==> config.mk <==
export PLATFORM = asap7
export DESIGN_NAME = uart_cmd_decoder
export DESIGN_NICKNAME = d
export VERILOG_FILES = /design/src/rtl/uart_cmd_pkg.sv /design/src/rtl/uart_cmd_fifo.sv /design/src/rtl/uart_cmd_decoder.sv
export SDC_FILE = /design/constraint.sdc
export NUM_CORES = 1
export LEC_CHECK = 0
export ABC_AREA = 1
export BUFFER_PORTS_ARGS = -buffer_cell BUFx2_ASAP7_75t_R
export CAP_MARGIN = 20
export CORE_ASPECT_RATIO = 2
export CORE_MARGIN = 0.5
export CORE_UTILIZATION = 55
export CORNER = TC
export CTS_CLUSTER_SIZE = 12
export DETAILED_ROUTE_END_ITERATION = 16
export GPL_TIMING_DRIVEN = 0
export PLACE_DENSITY = 0.74
export SYNTH_ARGS = -nofsm -noshare
export SYNTH_HDL_FRONTEND = slang
export SYNTH_SLANG_ARGS = --single-unit
export TNS_END_PERCENT = 10
==> constraint.sdc <==
# times in ps, capacitances in fF
create_clock -name clk_i -period 290 [get_ports clk_i]
set_input_delay 14.5 -clock clk_i [delete_from_list [all_inputs] [get_ports clk_i]]
set_output_delay 14.5 -clock clk_i [all_outputs]
set_load 5 [all_outputs]
==> src/rtl/uart_cmd_pkg.sv <==
// Shared constants for the UART command decoder: byte/counter widths, FSM
// state encodings and the default ON/OFF code bases, plus a helper that
// expands a base code into a packed per-channel code table (base + k).
package uart_cmd_pkg;

  localparam int BYTE_W      = 8;
  localparam int DROP_W      = 8;
  // Widest code table any legal configuration can need: 16 channels x 64 bits.
  localparam int CODES_MAX_W = 16 * 64;

  // FSM states, kept as plain constants for compatibility with older tools.
  localparam logic [0:0] ST_COLLECT = 1'b0;
  localparam logic [0:0] ST_MATCH   = 1'b1;

  localparam logic [31:0] DEF_ON_CODE  = 32'h00B835F2;
  localparam logic [31:0] DEF_OFF_CODE = 32'hC0C0FFEE;

  // Channel k gets (base + k), packed with channel 0 in the least significant
  // word_bits bits. Bits above channels*word_bits are left zero.
  function automatic logic [CODES_MAX_W-1:0] make_codes(input logic [63:0] base,
                                                        input int          channels,
                                                        input int          word_bits);
    logic [CODES_MAX_W-1:0] codes;
    logic [63:0]            val;
    logic [9:0]             idx;
    codes = '0;
    for (int k = 0; k < 16; k++) begin
      val = base + 64'(k);
      for (int b = 0; b < 64; b++) begin
        if (k < channels && b < word_bits) begin
          idx        = 10'(k * word_bits + b);
          codes[idx] = val[0];
        end
        val = val >> 1;
      end
    end
    return codes;
  endfunction

endpackage

==> src/rtl/uart_cmd_fifo.sv <==
// Purpose: generic synchronous FIFO with registered full/empty flags.
// Latency: a pushed entry is visible on out_dat/out_vld the cycle after push.
// Backpressure: in_rdy = !full (registered); pop permitted while full, push is not.
//
// Ports:
//   clk_i, reset_ni        clock, synchronous active-low reset (empties FIFO)
//   in_dat/in_vld/in_rdy   write side, transfer when in_vld & in_rdy
//   out_dat/out_vld/out_rdy read side, transfer when out_vld & out_rdy;
//                          out_dat holds steady until the entry is popped
module uart_cmd_fifo #(
  parameter int depth_p = 8,
  parameter int width_p = 8
) (
  input  logic               clk_i,
  input  logic               reset_ni,
  input  logic [width_p-1:0] in_dat,
  input  logic               in_vld,
  output logic               in_rdy,
  output logic [width_p-1:0] out_dat,
  output logic               out_vld,
  input  logic               out_rdy
);

  localparam int PTR_W = $clog2(depth_p);
  localparam int CNT_W = $clog2(depth_p + 1);

  logic [width_p-1:0] mem [depth_p];
  logic [PTR_W-1:0]   wr_ptr_r;
  logic [PTR_W-1:0]   rd_ptr_r;
  logic [CNT_W-1:0]   count_r;
  logic [CNT_W-1:0]   count_nxt;
  logic               full_r;
  logic               empty_r;
  logic               push;
  logic               pop;

  assign push    = in_vld && !full_r;
  assign pop     = out_rdy && !empty_r;
  assign in_rdy  = !full_r;
  assign out_vld = !empty_r;
  // Reads never alias a pending write: writes only land on free slots.
  assign out_dat = mem[rd_ptr_r];

  always_comb begin
    count_nxt = count_r;
    if (push && !pop) begin
      count_nxt = count_r + CNT_W'(1);
    end else if (pop && !push) begin
      count_nxt = count_r - CNT_W'(1);
    end
  end

  // Depth is a power of two, so pointers wrap by natural overflow.
  always_ff @(posedge clk_i) begin
    if (!reset_ni) begin
      wr_ptr_r <= '0;
      rd_ptr_r <= '0;
      count_r  <= '0;
      full_r   <= 1'b0;
      empty_r  <= 1'b1;
    end else begin
      if (push) wr_ptr_r <= wr_ptr_r + PTR_W'(1);
      if (pop)  rd_ptr_r <= rd_ptr_r + PTR_W'(1);
      count_r <= count_nxt;
      full_r  <= (count_nxt == CNT_W'(depth_p));
      empty_r <= (count_nxt == '0);
    end
  end

  always_ff @(posedge clk_i) begin
    if (push) begin
      mem[wr_ptr_r] <= in_dat;
    end
  end

endmodule

==> src/rtl/uart_cmd_decoder.sv <==
// Purpose: assemble UART RX bytes into command words, match ON/OFF codes per channel, echo bytes to TX.
// Latency: last-byte handshake in cycle N -> led_o/match_o updated in cycle N+2; echo byte valid the cycle after acceptance.
// Backpressure: s_axis_tready_o = !echo_full (registered) and low during the one-cycle match state.
//
// Ports:
//   clk_i, reset_ni                          clock, synchronous active-low reset
//   s_axis_tdata_i/tvalid_i/tready_o         received byte stream (8 bit)
//   m_axis_tdata_o/tvalid_o/tready_i         echo byte stream to UART TX
//   led_o[channels_p]                        latched channel states
//   match_o                                  one-cycle pulse when a word hit any code
//   drop_count_o[8]                          saturating count of timed-out partial words
module uart_cmd_decoder
  import uart_cmd_pkg::*;
#(
  parameter int word_bytes_p = 4,
  parameter int channels_p   = 5,
  parameter logic [channels_p*word_bytes_p*BYTE_W-1:0] on_codes_p =
    (channels_p*word_bytes_p*BYTE_W)'(make_codes(64'(DEF_ON_CODE), channels_p, word_bytes_p*BYTE_W)),
  parameter logic [channels_p*word_bytes_p*BYTE_W-1:0] off_codes_p =
    (channels_p*word_bytes_p*BYTE_W)'(make_codes(64'(DEF_OFF_CODE), channels_p, word_bytes_p*BYTE_W)),
  parameter int echo_depth_p = 8,
  parameter int timeout_p    = 1000000
) (
  input  logic                  clk_i,
  input  logic                  reset_ni,
  input  logic [BYTE_W-1:0]     s_axis_tdata_i,
  input  logic                  s_axis_tvalid_i,
  output logic                  s_axis_tready_o,
  output logic [BYTE_W-1:0]     m_axis_tdata_o,
  output logic                  m_axis_tvalid_o,
  input  logic                  m_axis_tready_i,
  output logic [channels_p-1:0] led_o,
  output logic                  match_o,
  output logic [DROP_W-1:0]     drop_count_o
);

  localparam int WORD_W  = word_bytes_p * BYTE_W;
  localparam int CNT_W   = $clog2(word_bytes_p + 1);
  localparam int IDLE_W  = (timeout_p > 1) ? $clog2(timeout_p + 1) : 1;
  localparam bit TIMEOUT_EN = (timeout_p != 0);
  localparam logic [CNT_W-1:0]  LAST_BYTE = CNT_W'(word_bytes_p - 1);
  localparam logic [IDLE_W-1:0] IDLE_LAST = IDLE_W'(timeout_p - 1);

  logic [0:0]            state_r;
  logic [CNT_W-1:0]      byte_cnt_r;
  logic [IDLE_W-1:0]     idle_r;
  logic [WORD_W-1:0]     word_r;
  logic [WORD_W-1:0]     word_nxt;
  logic [channels_p-1:0] led_r;
  logic                  match_r;
  logic [DROP_W-1:0]     drop_cnt_r;
  logic [channels_p-1:0] on_hit;
  logic [channels_p-1:0] off_hit;
  logic                  fifo_in_rdy;
  logic                  accept;
  logic [CNT_W+2:0]      byte_shift;

  // Ready depends only on registered state, never on m_axis_tready_i.
  assign s_axis_tready_o = fifo_in_rdy && (state_r == ST_COLLECT);
  assign accept          = s_axis_tvalid_i && s_axis_tready_o;

  assign led_o        = led_r;
  assign match_o      = match_r;
  assign drop_count_o = drop_cnt_r;

  // Little-endian assembly: byte i lands at bit offset 8*i. Stale bytes of a
  // discarded partial word are simply overwritten by the next word.
  assign byte_shift = {byte_cnt_r, 3'b000};
  always_comb begin
    word_nxt = word_r;
    word_nxt = (word_nxt & ~(WORD_W'(8'hFF) << byte_shift))
             | (WORD_W'(s_axis_tdata_i) << byte_shift);
  end

  always_ff @(posedge clk_i) begin
    if (accept) begin
      word_r <= word_nxt;
    end
  end

  for (genvar c = 0; c < channels_p; c++) begin : g_match
    assign on_hit[c]  = (word_r == on_codes_p[c*WORD_W +: WORD_W]);
    assign off_hit[c] = (word_r == off_codes_p[c*WORD_W +: WORD_W]);
  end

  always_ff @(posedge clk_i) begin
    if (!reset_ni) begin
      state_r    <= ST_COLLECT;
      byte_cnt_r <= '0;
      idle_r     <= '0;
      led_r      <= '0;
      match_r    <= 1'b0;
      drop_cnt_r <= '0;
    end else begin
      match_r <= 1'b0;
      case (state_r)
        ST_COLLECT: begin
          if (accept) begin
            idle_r <= '0;
            if (byte_cnt_r == LAST_BYTE) begin
              byte_cnt_r <= '0;
              state_r    <= ST_MATCH;
            end else begin
              byte_cnt_r <= byte_cnt_r + CNT_W'(1);
            end
          end else if (TIMEOUT_EN && (byte_cnt_r != '0)) begin
            // Idle only counts while a word is partially assembled.
            if (idle_r == IDLE_LAST) begin
              byte_cnt_r <= '0;
              idle_r     <= '0;
              if (drop_cnt_r != '1) begin
                drop_cnt_r <= drop_cnt_r + DROP_W'(1);
              end
            end else begin
              idle_r <= idle_r + IDLE_W'(1);
            end
          end
        end
        default: begin
          // OFF is applied after ON so it wins when a word hits both.
          led_r   <= (led_r | on_hit) & ~off_hit;
          match_r <= |(on_hit | off_hit);
          state_r <= ST_COLLECT;
        end
      endcase
    end
  end

  uart_cmd_fifo #(
    .depth_p(echo_depth_p),
    .width_p(BYTE_W)
  ) u_echo_fifo (
    .clk_i   (clk_i),
    .reset_ni(reset_ni),
    .in_dat  (s_axis_tdata_i),
    .in_vld  (accept),
    .in_rdy  (fifo_in_rdy),
    .out_dat (m_axis_tdata_o),
    .out_vld (m_axis_tvalid_o),
    .out_rdy (m_axis_tready_i)
  );

endmodule

==> asap7_excerpts/config.mk <==
# Some lines of asap7/config.mk
# A value set with ?= is a default, which the design's own settings replace.
export DONT_USE_CELLS          = *x1p*_ASAP7* *xp*_ASAP7*
export DONT_USE_CELLS          += SDF* ICG*
export PLACE_DENSITY ?= 0.60
export MIN_ROUTING_LAYER       ?= M2
export MIN_CLK_ROUTING_LAYER   ?= M4
export MAX_ROUTING_LAYER       ?= M7
==> asap7_excerpts/tech.lef <==
# Some lines of asap7/lef/asap7_tech_1x_201209.lef
LAYER M1
  TYPE ROUTING ;
  DIRECTION VERTICAL ;
  PITCH 0.036 ;
  WIDTH 0.018 ;
END M1
LAYER M2
  TYPE ROUTING ;
  DIRECTION HORIZONTAL ;
  WIDTH 0.018 ;
  PITCH 0.045 0.036 ;
END M2
LAYER M3
  TYPE ROUTING ;
  DIRECTION VERTICAL ;
  PITCH 0.036 ;
  WIDTH 0.018 ;
END M3
LAYER M4
  TYPE ROUTING ;
  DIRECTION HORIZONTAL ;
  PITCH 0.048 ;
  WIDTH 0.024 ;
END M4
LAYER M5
  TYPE ROUTING ;
  DIRECTION VERTICAL ;
  PITCH 0.048 ;
  WIDTH 0.024 ;
END M5
LAYER M6
  TYPE ROUTING ;
  DIRECTION HORIZONTAL ;
  PITCH 0.064 ;
  WIDTH 0.032 ;
END M6
LAYER M7
  TYPE ROUTING ;
  DIRECTION VERTICAL ;
  PITCH 0.064 ;
  WIDTH 0.032 ;
  TYPE ROUTING ;
  DIRECTION VERTICAL ;
END M7
# Some lines of asap7/lef/asap7sc7p5t_28_R_1x_220121a.lef
SITE asap7sc7p5t
  CLASS CORE ;
  SIZE 0.054 BY 0.270 ;
END asap7sc7p5t
==> asap7_excerpts/setRC.tcl <==
# Some lines of asap7/setRC.tcl
# Resistance in kohm and capacitance in fF, per um of wire. Final timing uses extracted values instead.
set_layer_rc -layer M2 -resistance 4.62311E-02 -capacitance 1.84542E-01
set_layer_rc -layer M3 -resistance 3.63251E-02 -capacitance 1.53955E-01
set_layer_rc -layer M4 -resistance 2.03083E-02 -capacitance 1.89434E-01
set_layer_rc -layer M5 -resistance 1.93005E-02 -capacitance 1.71593E-01
set_layer_rc -layer M6 -resistance 1.18619E-02 -capacitance 1.76146E-01
set_layer_rc -layer M7 -resistance 1.25311E-02 -capacitance 1.47030E-01
set_wire_rc -signal -resistance 3.23151E-02 -capacitance 1.73323E-01
set_wire_rc -clock -resistance 5.13971E-02 -capacitance 1.44549E-01
==> asap7_excerpts/cells.lib <==
/* Parts of the Liberty data used for synthesis and timing (excerpt, values as in the source).
   Cells: for some kinds of gate, the type with the most instances after synthesis (run 1). Some
   cells of the worst setup path after layout (run 1) are included. Delay tables are given for some
   arcs of that path, cut to the rows and columns near its slews and loads. Where several tables fit
   an arc's edges, the slowest sets its delay; tables that set no delay on this path are left out.
   The other tables are samples, cut to their first index points. Units and nominal conditions, the
   same in each file, are given once. Other cells, attributes and tables are omitted. */
/* asap7/lib/NLDM/asap7sc7p5t_AO_RVT_TT_nldm_211120.lib.gz */
library (asap7sc7p5t_AO_RVT_TT_nldm_211120) {
  delay_model : table_lookup;
  capacitive_load_unit (1,ff);
  leakage_power_unit : "1pW";
  time_unit : "1ps";
  voltage_unit : "1V";
  input_threshold_pct_fall : 50;
  input_threshold_pct_rise : 50;
  nom_temperature : 25;
  nom_voltage : 0.7;
  output_threshold_pct_fall : 50;
  output_threshold_pct_rise : 50;
  slew_lower_threshold_pct_fall : 10;
  slew_lower_threshold_pct_rise : 10;
  slew_upper_threshold_pct_fall : 90;
  slew_upper_threshold_pct_rise : 90;
  operating_conditions (PVT_0P7V_25C) {
    process : 1;
    temperature : 25;
    voltage : 0.7;
  }
  lu_table_template (delay_template_7x7_x1) {
    variable_1 : input_net_transition;
    variable_2 : total_output_net_capacitance;
  }
  cell (AO21x1_ASAP7_75t_R) {
    area : 0.08748;
    leakage_power () {
      value : 121.333;
    }
    pin (Y) {
      direction : output;
      function : "(A1 * A2) + (B)";
      timing () {
        related_pin : "A2";
        timing_sense : positive_unate;
        timing_type : combinational;
        cell_fall (delay_template_7x7_x1) {
          index_1 ("5, 10, 20");
          index_2 ("0.72, 1.44, 2.88, 5.76");
          values ( \
            "18.8993, 21.9158, 27.1458, 36.7926", \
            "20.3209, 23.341, 28.467, 38.1198", \
            "23.3386, 26.3504, 31.5679, 41.2373" \
          );
        }
      }
      timing () {
        related_pin : "B";
        timing_sense : positive_unate;
        timing_type : combinational;
        when : "(!A1 * A2)";
        cell_fall (delay_template_7x7_x1) {
          index_1 ("10, 20");
          index_2 ("0.72, 1.44");
          values ( \
            "22.0584, 25.1099", \
            "24.6174, 27.6486" \
          );
        }
      }
    }
    pin (A1) {
      direction : input;
      capacitance : 0.556025;
    }
    pin (A2) {
      direction : input;
      capacitance : 0.57002;
    }
    pin (B) {
      direction : input;
      capacitance : 0.570737;
    }
  }
}
/* asap7/lib/NLDM/asap7sc7p5t_INVBUF_RVT_TT_nldm_220122.lib.gz */
library (asap7sc7p5t_INVBUF_RVT_TT_nldm_211120) {
  lu_table_template (delay_template_7x7_x1) {
    variable_1 : input_net_transition;
    variable_2 : total_output_net_capacitance;
  }
  cell (BUFx3_ASAP7_75t_R) {
    area : 0.08748;
    pin (Y) {
      direction : output;
      function : "A";
      timing () {
        related_pin : "A";
        timing_sense : positive_unate;
        timing_type : combinational;
        cell_rise (delay_template_7x7_x1) {
          index_1 ("20, 40, 80");
          index_2 ("2.88, 5.76");
          values ( \
            "22.7706, 26.961", \
            "28.069, 32.3295", \
            "35.2581, 39.5581" \
          );
        }
        cell_fall (delay_template_7x7_x1) {
          index_1 ("10, 20, 40");
          index_2 ("1.44, 2.88, 5.76");
          values ( \
            "18.3329, 20.5664, 24.3236", \
            "22.0225, 24.2364, 27.9728", \
            "28.2286, 30.5576, 34.4179" \
          );
        }
      }
    }
    pin (A) {
      direction : input;
      capacitance : 0.62959;
    }
  }
}
/* asap7/lib/NLDM/asap7sc7p5t_OA_RVT_TT_nldm_211120.lib.gz */
library (asap7sc7p5t_OA_RVT_TT_nldm_211120) {
  lu_table_template (delay_template_7x7_x1) {
    variable_1 : input_net_transition;
    variable_2 : total_output_net_capacitance;
  }
  cell (OA21x2_ASAP7_75t_R) {
    area : 0.10206;
    leakage_power () {
      value : 177.822;
    }
    pin (Y) {
      direction : output;
      function : "(A1 * B) + (A2 * B)";
    }
    pin (A1) {
      direction : input;
      capacitance : 0.554684;
    }
    pin (A2) {
      direction : input;
      capacitance : 0.584891;
    }
    pin (B) {
      direction : input;
      capacitance : 0.572654;
    }
  }
  cell (OAI21x1_ASAP7_75t_R) {
    area : 0.11664;
    pin (Y) {
      direction : output;
      function : "(!A1 * !A2) + (!B)";
      timing () {
        related_pin : "B";
        timing_sense : negative_unate;
        timing_type : combinational;
        when : "(!A1 * A2)";
        cell_rise (delay_template_7x7_x1) {
          index_1 ("20, 40, 80");
          index_2 ("0.72, 1.44");
          values ( \
            "10.0604, 12.2765", \
            "13.3827, 16.5399", \
            "17.9001, 22.2885" \
          );
        }
      }
    }
    pin (A1) {
      direction : input;
      capacitance : 1.1124;
    }
    pin (A2) {
      direction : input;
      capacitance : 0.952497;
    }
    pin (B) {
      direction : input;
      capacitance : 1.25069;
    }
  }
}
/* asap7/lib/NLDM/asap7sc7p5t_SEQ_RVT_TT_nldm_220123.lib */
library (asap7sc7p5t_SEQ_RVT_TT_nldm_220123) {
  lu_table_template (delay_template_7x7) {
    variable_1 : input_net_transition;
    variable_2 : total_output_net_capacitance;
  }
  power_lut_template (passive_power_template_7x1) {
    variable_1 : input_transition_time;
  }
  cell (DFFHQNx1_ASAP7_75t_R) {
    area : 0.2916;
    leakage_power () {
      value : 229.737;
    }
    pin (QN) {
      direction : output;
      function : "IQN";
      timing () {
        related_pin : "CLK";
        timing_sense : non_unate;
        timing_type : rising_edge;
        cell_fall (delay_template_7x7) {
          index_1 ("10, 20");
          index_2 ("1.44, 2.88");
          values ( \
            "52.3665, 60.6831", \
            "55.6394, 63.9543" \
          );
        }
      }
    }
    pin (CLK) {
      direction : input;
      capacitance : 0.474736;
      internal_power () {
        when : "(!D * !QN)";
        fall_power (passive_power_template_7x1) {
          index_1 ("5, 10, 20");
          values ( \
            "0.573837, 0.570405, 0.564506" \
          );
        }
      }
    }
    pin (D) {
      direction : input;
      capacitance : 0.558822;
    }
    ff (IQN,IQNN) {
      clocked_on : "CLK";
      next_state : "!D";
    }
  }
}
/* asap7/lib/NLDM/asap7sc7p5t_SIMPLE_RVT_TT_nldm_211120.lib.gz */
library (asap7sc7p5t_SIMPLE_RVT_TT_nldm_211120) {
  power_lut_template (power_template_7x7_x1) {
    variable_1 : input_transition_time;
    variable_2 : total_output_net_capacitance;
  }
  cell (NAND2x1_ASAP7_75t_R) {
    area : 0.08748;
    leakage_power () {
      value : 91.2355;
    }
    pin (Y) {
      direction : output;
      function : "(!A) + (!B)";
      internal_power () {
        related_pin : "B";
        rise_power (power_template_7x7_x1) {
          index_1 ("5, 10");
          index_2 ("0.72, 1.44");
          values ( \
            "0.193895, 0.201608", \
            "0.186267, 0.19231" \
          );
        }
      }
    }
    pin (A) {
      direction : input;
      capacitance : 0.990183;
    }
    pin (B) {
      direction : input;
      capacitance : 0.990331;
    }
  }
  cell (NOR2x1_ASAP7_75t_R) {
    area : 0.08748;
    leakage_power () {
      value : 82.0628;
    }
    pin (Y) {
      direction : output;
      function : "(!A * !B)";
    }
    pin (A) {
      direction : input;
      capacitance : 1.00136;
    }
    pin (B) {
      direction : input;
      capacitance : 1.01718;
    }
  }
}
Word level (Yosys, flattened, before mapping) --
Memory sizes are Yosys's and may differ from the RTL's. A register that Yosys moved wholly into a read port is not among the register bits. Cells that the tools add are included. W data, S select, Z words.
Word-level totals: register bits after elaboration 82, memory bits (writable) 64, input bits 12, output and inout bits 24, word-level logic and storage cells 80, memories 1
Cells by class: add/sub/neg operators 7, eq/ne operators 14, shifts and indexed selects 2, multiplexer cells 14, bitwise logic cells 10, reductions and logical operators 20
Memory list:
- u_echo_fifo.mem | words 8, width 8, read ports 1, clocked after memory_dff 1, write ports 1, RTL line uart_cmd_fifo.sv:27 | logic [width_p-1:0] mem [depth_p];
Operator list (count):
- $eq A32 B24 Y1 const B | 5
- $eq A32 B32 Y1 const B | 5
- $mux W20 | 3
- $and A32 B32 Y32 | 1
- $not A32 Y32 | 1
- $or A32 B32 Y32 | 1
- $shl A8 B6 Y32 | 1
- $shl A8 B6 Y32 const A | 1
- $add A20 B1 Y20 const B | 1
- $eq A20 B20 Y1 const B | 1
- $mux W3 | 6
- $or A5 B5 Y5 | 2
- $add A3 B1 Y3 const B | 3
- $add A8 B1 Y8 const B | 1
- $mux W4 | 2
- $ne A8 B8 Y1 const B | 1
- $logic_and A1 B1 Y1 | 6
- $and A5 B5 Y5 | 1
- $not A5 Y5 | 1
- $reduce_and A5 Y1 | 1
- $reduce_or A5 Y1 | 1
- $add A4 B1 Y4 const B | 1
- $eq A4 B4 Y1 const B | 1
- $logic_not A1 Y1 | 4
- other kinds (10) | 16

Longest topological paths before layout --
Gate-level depths: netlist (run 1).
depth in word-level cells 9, depth in mapped cells 10, gate-level depth less buffers 9

Modules after synthesis --
Synthesis (run 1) repeated with hierarchy kept, for this count alone.
Second synthesis, totals: cell total of the unflattened synthesis 848, area, all modules 110.458 µm²
Modules (own cells, without submodules):
- uart_cmd_decoder | instances 1, cells an instance 443, area each 56.745 µm², sequential area each 20.412 µm²
- uart_cmd_fifo | instances 1, cells an instance 405, area each 53.713 µm², sequential area each 23.036 µm²

Worst setup path before layout (run 1) --
No wires, ideal clock.
kind register to register, start point register state_r, end point memory u_echo_fifo.mem[7][6], library setup time 18.0 ps, data arrival time 257.7 ps, required time 272.0 ps, slack 14.4 ps, cell stages (with the launch flop) 11, path buffers 3, period minus slack after synthesis 275.6 ps, path through DFFHQNx1 BUFx6f AND2x4 NAND2x2 NOR2x2 INVx4 OR3x1 BUFx6f BUFx12f NAND2x2 OA21x2
On the way: longest elaborated chain between the ends 6
RTL lines:
- start: declaration | RTL line uart_cmd_decoder.sv:44 | logic [0:0] state_r;
- start signal: assignment | RTL line uart_cmd_decoder.sv:88 | state_r <= ST_COLLECT;
- start signal: assignment | RTL line uart_cmd_decoder.sv:102 | state_r <= ST_MATCH;
- start signal: assignment | RTL line uart_cmd_decoder.sv:123 | state_r <= ST_COLLECT;
- $not A1 Y1 (no source line)
- $logic_and A1 B1 Y1 | RTL line uart_cmd_decoder.sv:59 | assign s_axis_tready_o = fifo_in_rdy && (state_r == ST_COLLECT);
- named net s_axis_tready_o | RTL line uart_cmd_decoder.sv:28 | output logic s_axis_tready_o,
- $logic_and A1 B1 Y1 | RTL line uart_cmd_decoder.sv:60 | assign accept = s_axis_tvalid_i && s_axis_tready_o;
- $logic_and A1 B1 Y1 | RTL line uart_cmd_fifo.sv:37 | assign push = in_vld && !full_r;
- $mux W1 | RTL line uart_cmd_fifo.sv:71 | if (push) begin
- $mux W1 (implied by the code) | RTL line uart_cmd_fifo.sv:72 | mem[wr_ptr_r] <= in_dat;
- end: declaration | RTL line uart_cmd_fifo.sv:27
The timed path passes the listed nets, and every way through them passes these cells.

The excerpt's cells in the synthesized netlist (run 1) --
Instances and area:
- DFFHQNx1 | count 149, area of all instances 43.448 µm²
- NAND2x1 | count 127, area of all instances 11.110 µm²
- OA21x2 | count 101, area of all instances 10.308 µm²
- AO21x1 | count 96, area of all instances 8.398 µm²
- NOR2x1 | count 77, area of all instances 6.736 µm²
- OAI21x1 | count 23, area of all instances 2.683 µm²
- BUFx3 | count 5, area of all instances 0.437 µm²
- types not in the excerpt (27) | count 272, area of all instances 26.448 µm²
- all cells | count 850, area of all instances 109.569 µm²

Cell delays on the worst setup path of the routed design (run 1) --
Loads are pin plus wire capacitance. Wire resistance can move a delay away from a plain table lookup.
Start of the path: kind register to output, clock arrival at the launching flip-flop 83.4 ps
Arc by arc:
- DFFHQNx1 | timing arc CLK -> QN, edges rise -> fall, input wire delay 0.0 ps, input transition 14.2 ps, output load 2.74 fF, cell delay 61.0 ps
- BUFx3 | timing arc A -> Y, edges fall -> fall, input wire delay 0.2 ps, input transition 34.5 ps, output load 3.67 fF, cell delay 29.7 ps
- BUFx3 | timing arc A -> Y, edges fall -> fall, input wire delay 0.2 ps, input transition 14.2 ps, output load 1.79 fF, cell delay 20.3 ps
- AO21x1 | timing arc A2 -> Y, edges fall -> fall, input wire delay 0.3 ps, input transition 9.1 ps, output load 0.80 fF, cell delay 20.4 ps
- AO21x1 | timing arc B -> Y, edges fall -> fall, input wire delay 0.1 ps, input transition 10.7 ps, output load 0.69 fF, cell delay 22.1 ps
- AO21x1 | timing arc A2 -> Y, edges fall -> fall, input wire delay 0.1 ps, input transition 10.1 ps, output load 2.47 fF, cell delay 26.7 ps
- OAI21x1 | timing arc B -> Y, edges fall -> rise, input wire delay 0.7 ps, input transition 22.4 ps, output load 0.85 fF, cell delay 10.9 ps
- BUFx3 | timing arc A -> Y, edges rise -> rise, input wire delay 0.1 ps, input transition 28.0 ps, output load 5.10 fF, cell delay 28.0 ps
At the end point: data arrival time 304.4 ps, required time 275.5 ps, slack -28.9 ps

==> results of run 1 <==
cell type report:
type,instances,area [um^2],share of cell area
plain buffers,48,5.99,0.0475
clock buffers,29,5.77,0.0458
clock inverters,2,0.190,0.00150
inverters,77,3.56,0.0282
multi-input cells,576,57.5,0.456
flip-flops and latches,149,43.4,0.344
well taps,146,4.26,0.0337
repair buffers,71,5.47,0.0433
kinds of logic (layout without fill, tap and decap cells):
| family | after synthesis | after routing | share of synthesized area |
|---|---|---|---|
| simple gates | 315 | 315 | 0.275 |
| compound gates | 251 | 251 | 0.233 |
| flops | 149 | 149 | 0.397 |
| buf+inv | 125 | 227 | 0.0816 |
| xor+xnor | 10 | 10 | 0.0146 |
cells in the final DEF (no fill, tap or decap), types with 5 or more instances in the layout:
cell and n:
DFFHQNx1 149, AND3x1 30, NAND2x1 124, XOR2x2 9
BUFx6f 20, AOI211x1 5, AND4x1 10, OAI21x1 23
BUFx4f 6, BUFx12f 5, NOR2x1 77, AND2x2 17
BUFx2 75, NAND3x1 15, OA21x2 101, NOR3x1 6
OR3x1 14, NAND2x2 8, INVx2 6, AOI21x1 22
BUFx3 20, INVx1 68, BUFx10 18, AO21x1 96
state kept, by name, indices dropped and copies added (netlist names), named ones only:
signal                cells
drop_count_o              8
u_echo_fifo.rd_ptr_r      3
word_r                   32
led_o                     5
u_echo_fifo.empty_r       1
state_r                   1
u_echo_fifo.mem          64
u_echo_fifo.wr_ptr_r      3
byte_cnt_r                3
match_o                   1
u_echo_fifo.count_r       4
idle_r                   20
u_echo_fifo.full_r        1
worst reg2reg max path, stage by stage, from the launching register on:
cell	delay [ps]
DFFHQNx1	64
NOR2x1	28
NAND2x1	19
NOR2x1	27
AND3x1	36
BUFx6f	23
NAND3x2	20
INVx3	26
NAND3x1	15
AOI21x1	14
metal layers:
metal,track usage,share of wire,wire [um]
M3,0.295,0.62,1310
M4,0.0238,0.046,98
M7,0,0,0
M6,0,0,0
M2,0.204,0.32,666
M5,0.0254,0.017,36
repair_timing:
item	CTS	global route
setup buffers	5	2
resized for setup	25	9
pin swaps	1	4
endpoints found under the setup margin	15	34
endpoints found under the hold margin	118	0
cloned	0	1
hold buffers	28	0
path summary, 6_finish.rpt:
path                            end  slack (ps)  cells after the start
setup / recovery  m_axis_tdata_o[1]         -29                      7
hold / removal        byte_cnt_r[1]           5                      4
setup reg to reg    drop_count_o[6]         0.5                      9
hold reg to reg     drop_count_o[4]          54                      1
where the power goes:
group / switching, mW / internal [mW]
Sequential: 0.136 / 0.893
Combinational: 0.359 / 0.407
Clock: 0.237 / 0.411
per-stage QoR:
| step | cells | utilization |
|---|---|---|
| after detailed placement | 1031 | 0.594 |
| after global routing | 1098 | 0.644 |
| after global placement | 1031 | 0.594 |
| after floorplan | 850 | - |
| final | 1098 | 0.644 |
| after CTS | 1095 | 0.640 |
==> results.sh, run 1 <==
export IMPL_die_w_um=11.0
export IMPL_synthesis_area_um2=110
export IMPL_peakVddDrop_uv=8500
export IMPL_failed_checks="setup timing"
export IMPL_grt_max_degree=17
export IMPL_crit_type="flop to output pin"
export IMPL_outcome="finished, violations left"
export IMPL_synthTopCellsByArea="DFFHQNx1, NAND2x1, OA21x2"
export IMPL_clock_sinks=149
export IMPL_final_layout_size_suffix_gt1_frac=0.325
export IMPL_finalSetupTns_ps=-216
export IMPL_vias_per_cell=6.62
export IMPL_cpLargestDelayFamily="compound AO/OA/AOI/OAI gates"
export IMPL_hpwl_um=1580
export IMPL_maxSlewViolCount=0
export IMPL_place_ws_ps=-5.48
export IMPL_worstMarginPinSlew_ps=89.9
export IMPL_hold_path_startpoint="reset_ni"
export IMPL_core_um2=196
export IMPL_postRouteAntennaNets=0
export IMPL_fillCellCount=989
export IMPL_slew_headroom=0.719
export IMPL_synth_area_per_cell_um2=0.129
export IMPL_syn_nets=862
export IMPL_critPathMaxFanout=4
export IMPL_die_area_um2=230
export IMPL_hold_slack_ps=4.83
export IMPL_h_tree_depth=4
export IMPL_synth_ff_type="DFFHQNx1"
export IMPL_fin_crit_sh=1.10
export IMPL_fin_nets=952
export IMPL_synthTopCellsByCount="DFFHQNx1, NAND2x1, OA21x2, AO21x1, NOR2x1"
export IMPL_crit_slowest_cell="DFFHQNx1"
export IMPL_grt_pass1_vias=7106
export IMPL_cp_arrival_ps=304
export IMPL_fmax_mhz=3140
export IMPL_critical_path_cell_chain="BUFx3 > BUFx3 > AO21x1 > AO21x1 > AO21x1 > OAI21x1 > BUFx3"
export IMPL_power_density_nw_per_um2=19400
export IMPL_r2r_start="idle_r[0]"
export IMPL_place_area_um2=116
export IMPL_grt_usage=0.116
export IMPL_cap_viol_max_count=0
export IMPL_max_stage_delay_ps=61
export IMPL_totalWireLength_um=2110
export IMPL_cp_required_ps=276
export IMPL_synth_top_area_share=0.397
export IMPL_ios=36
export IMPL_vias=7270
export IMPL_cts_tree="done"
export IMPL_portBuffers=35
export IMPL_die_y_um=21.0
export IMPL_finalHoldViolations=0
export IMPL_crit_buf_inv=3
export IMPL_start_util=0.559
export IMPL_wl_per_cell_um=1.92
export IMPL_ys_seq_area_frac=0.397
export IMPL_first_pass_iters=4
export IMPL_gp_congestion=0.544
export IMPL_rows=73
export IMPL_rsz0062_at_grt="yes"
export IMPL_drt_iter0_drc=95
export IMPL_cts_root_buf="BUFx4"
export IMPL_drc_errors=0
export IMPL_period_minus_slack_ps=319
export IMPL_skew_ps=6.33
export IMPL_synth_top_cell_by_area="DFFHQNx1"
export IMPL_yosys_warnings=1
export IMPL_endpoint_kind="output pin"
export IMPL_async_flop_share=0
export IMPL_synth_most_common_cell="DFFHQNx1"
export IMPL_ys_seq_elements=149
export IMPL_leakage_nw=118
export IMPL_cts_buffer_depth=2
export IMPL_finalSetupViolCount=8
export IMPL_postLayoutCellArea_um2=126
export IMPL_min_path_type="input pin to flop"
export IMPL_numCtsBuffers=17
export IMPL_diodes=0
export IMPL_setup_ws_ps=-28.9
export IMPL_clkTransAtPathRegs_ps=16
export IMPL_grt_pass1_wl_um=3390
export IMPL_fin_total_pwr_mw=2.44
export IMPL_startpoint_type="flop"
export IMPL_ys_types=34
export IMPL_grt_overflow=0
export IMPL_clock_latency_ps=85
export IMPL_syn_inst=850
export IMPL_areaGrowthSynthToFinish_pct=15.1
(Power assumes the default switching activity.)
==> run 2, diff against run 1 <==
ABC_AREA = unset   (was 1)
CORE_MARGIN = 1   (was 0.5)
CORE_UTILIZATION = 25   (was 55)
PLACE_DENSITY = unset   (was 0.74)
==> results.sh, run 2 <==
export IMPL_skew_ps=6.39
export IMPL_leakage_nw=115
export IMPL_synthesis_area_um2=100
export IMPL_synthTopCellsByCount="DFFHQNx1, AO21x1, NOR2x1, INVx1, NAND2x1"
export IMPL_rows=104
export IMPL_synthAdderAreaFrac=0
export IMPL_syn_nets=798
export IMPL_worstMarginPinSlew_ps=68.7
export IMPL_grt_usage=0.0550
export IMPL_final_common_cell="DFFHQNx1"
export IMPL_startpoint_type="flop"
export IMPL_grt_overflow=0
export IMPL_fin_nets=896
export IMPL_outcome="finished, violations left"
export IMPL_hold_slack_ps=1.37
export IMPL_synth_comb_area_leader="simple AND/OR/NAND/NOR gates"
export IMPL_syn_inst=786
export IMPL_cap_viol_max_count=0
export IMPL_layout_common_cells="DFFHQNx1, AO21x1, NOR2x1, BUFx2, INVx1"
export IMPL_clkTransAtPathRegs_ps=13
export IMPL_min_path_type="input pin to flop"
export IMPL_vias=6830
export IMPL_power_density_nw_per_um2=18200
export IMPL_finalSetupViolCount=17
export IMPL_hpwl_um=1580
export IMPL_ys_seq_area_frac=0.434
export IMPL_cts_tree="done"
export IMPL_grt_pass1_vias=6563
export IMPL_die_y_um=30.3
export IMPL_postRouteAntennaNets=0
export IMPL_place_ws_ps=-49.1
export IMPL_maxSlewViolCount=0
export IMPL_dr_wl_m4_um=115
export IMPL_final_layout_size_suffix_gt1_frac=0.347
export IMPL_totalWireLength_um=2160
export IMPL_synthSimpleGateAreaFrac=0.279
export IMPL_peakVddDrop_uv=7700
export IMPL_failed_checks="setup timing"
export IMPL_synth_compound_area_frac=0.187
export IMPL_finalHoldViolations=0
export IMPL_grt_max_degree=17
export IMPL_synth_most_common_cell="DFFHQNx1"
export IMPL_slew_headroom=0.785
export IMPL_pwr_share_comb=0.221
export IMPL_areaGrowthSynthToFinish_pct=21.9
export IMPL_wl_per_cell_um=1.96
export IMPL_synth_top_cell_by_area="DFFHQNx1"
export IMPL_ys_types=29
export IMPL_largest_register_ffs=64
export IMPL_cts_buffer_depth=2
export IMPL_gp_congestion=0.573
export IMPL_wl_m3_um=1220
export IMPL_p_int_mw=1.61
export IMPL_drc_errors=0
export IMPL_vias_per_cell=6.19
export IMPL_rsz0062_at_grt="yes"
export IMPL_ios=36
export IMPL_fin_crit_sh=1.12
export IMPL_first_pass_iters=4
export IMPL_p_switching_uw=607
export IMPL_synthTopCellsByArea="DFFHQNx1, AO21x1, NOR2x1"
export IMPL_swShare=0.274
export IMPL_endpoint_kind="output pin"
export IMPL_worst_r2r_setup_slack_ps=-31
export IMPL_die_w_um=16.1
export IMPL_pwr_share_seq=0.425
export IMPL_synth_xor_area_share=0.0290
export IMPL_grt_pass1_wl_um=3380
export IMPL_fmax_mhz=3090
export IMPL_diodes=0
export IMPL_ys_seq_elements=149
export IMPL_critPathMaxFanout=7
export IMPL_async_flop_share=0
export IMPL_wl_m2_um=762
export IMPL_cts_root_buf="BUFx8"
export IMPL_h_tree_depth=4
export IMPL_cp_arrival_ps=309
export IMPL_synth_ff_type="DFFHQNx1"
export IMPL_dp_cells=1029
export IMPL_regMostFlops="u_echo_fifo.mem"
export IMPL_portBuffers=35
export IMPL_setup_ws_ps=-33.6
export IMPL_numCtsBuffers=17
export IMPL_synth_top_area_share=0.434
export IMPL_period_minus_slack_ps=324
export IMPL_drt_iter0_drc=176
export IMPL_cp_required_ps=276
export IMPL_final_cells=1104
export IMPL_crit_type="flop to output pin"
export IMPL_clock_latency_ps=79
export IMPL_clockPowerShare=0.354
export IMPL_place_area_um2=109
export IMPL_clock_sinks=149
export IMPL_yosys_warnings=1
export IMPL_postLayoutCellArea_um2=122
export IMPL_fin_total_pwr_mw=2.22
export IMPL_synth_area_per_cell_um2=0.127
export IMPL_die_area_um2=489
export IMPL_start_util=0.253
export IMPL_core_um2=396
export IMPL_reg_top3="u_echo_fifo.mem x64, word_r x32, idle_r x20"
-- run 2: cell families after synthesis --
logic type                after synthesis
DFF                                   149
and+or+nand+nor                       307
AOI/OAI and AO/OA                     187
xor gates and xnor gates               18
buffers and inverters                 125
-- run 2: power by group through the flow --
stage	clock network, mW	logic (mW)	registers [mW]
finish	0.785	0.490	0.942
CTS	0.792	0.490	0.942
detailed placement	0	0.446	0.958
global route	0.811	0.514	0.950
global placement	0	0.442	0.958
floorplan	0	0.386	0.946
-- run 2: worst paths after layout --
path,from,cells past startpoint,end
worst max-delay path,flop,6,m_axis_tdata_o[2]
worst min-delay path,s_axis_tvalid_i,4,idle_r[16]
worst max register to register,idle_r[7],7,idle_r[16]
worst min register to register,drop_count_o[7],1,drop_count_o[7]
-- run 2: critical path, stage by stage (launching register included) --
cell      delay, ps
DFFHQNx2         77
BUFx3            33
NAND2x1          10
OA211x2          35
OR3x1            32
OA21x2           20
BUFx3            23
-- run 2: layout make-up --
type                            count  area [um^2]
Buffer                             51         5.19
Inverter                           74         3.30
Sequential cell                   149         43.5
Timing Repair Buffer               79         6.77
Fill cell                        1807          274
Clock inverter                      8        0.714
Clock buffer                       23         6.69
Multi-Input combinational cell    512         49.7
Tap cell                          208         6.07
-- run 2: routing by layer --
layer | share of wire | up-vias | GRT usage
M1 | - | 2825 | -
M2 | 0.35 | 3714 | 0.105
M3 | 0.56 | 256 | 0.126
M4 | 0.053 | 35 | 0.0136
M5 | 0.031 | 0 | 0.0186
M6 | 0 | 0 | 0
M7 | 0 | - | 0
-- run 2: metrics by stage --
step	setup TNS (ps)	util
global placement	-1583	0.274
global route	-549	0.308
finish	-382	0.308
floorplan	-194	-
CTS	-506	0.305
detailed placement	-1594	0.274
-- run 2: timing repair --
| item | 4_1_cts | 5_1_grt |
|---|---|---|
| setup buffers | 10 | 4 |
| gates resized for setup | 69 | 20 |
| hold buffers | 25 | 1 |
| setup endpoints to repair | 81 | 65 |
| cloned | 4 | 0 |
| endpoints found under the hold margin | 67 | 1 |
| pin swaps | 16 | 13 |
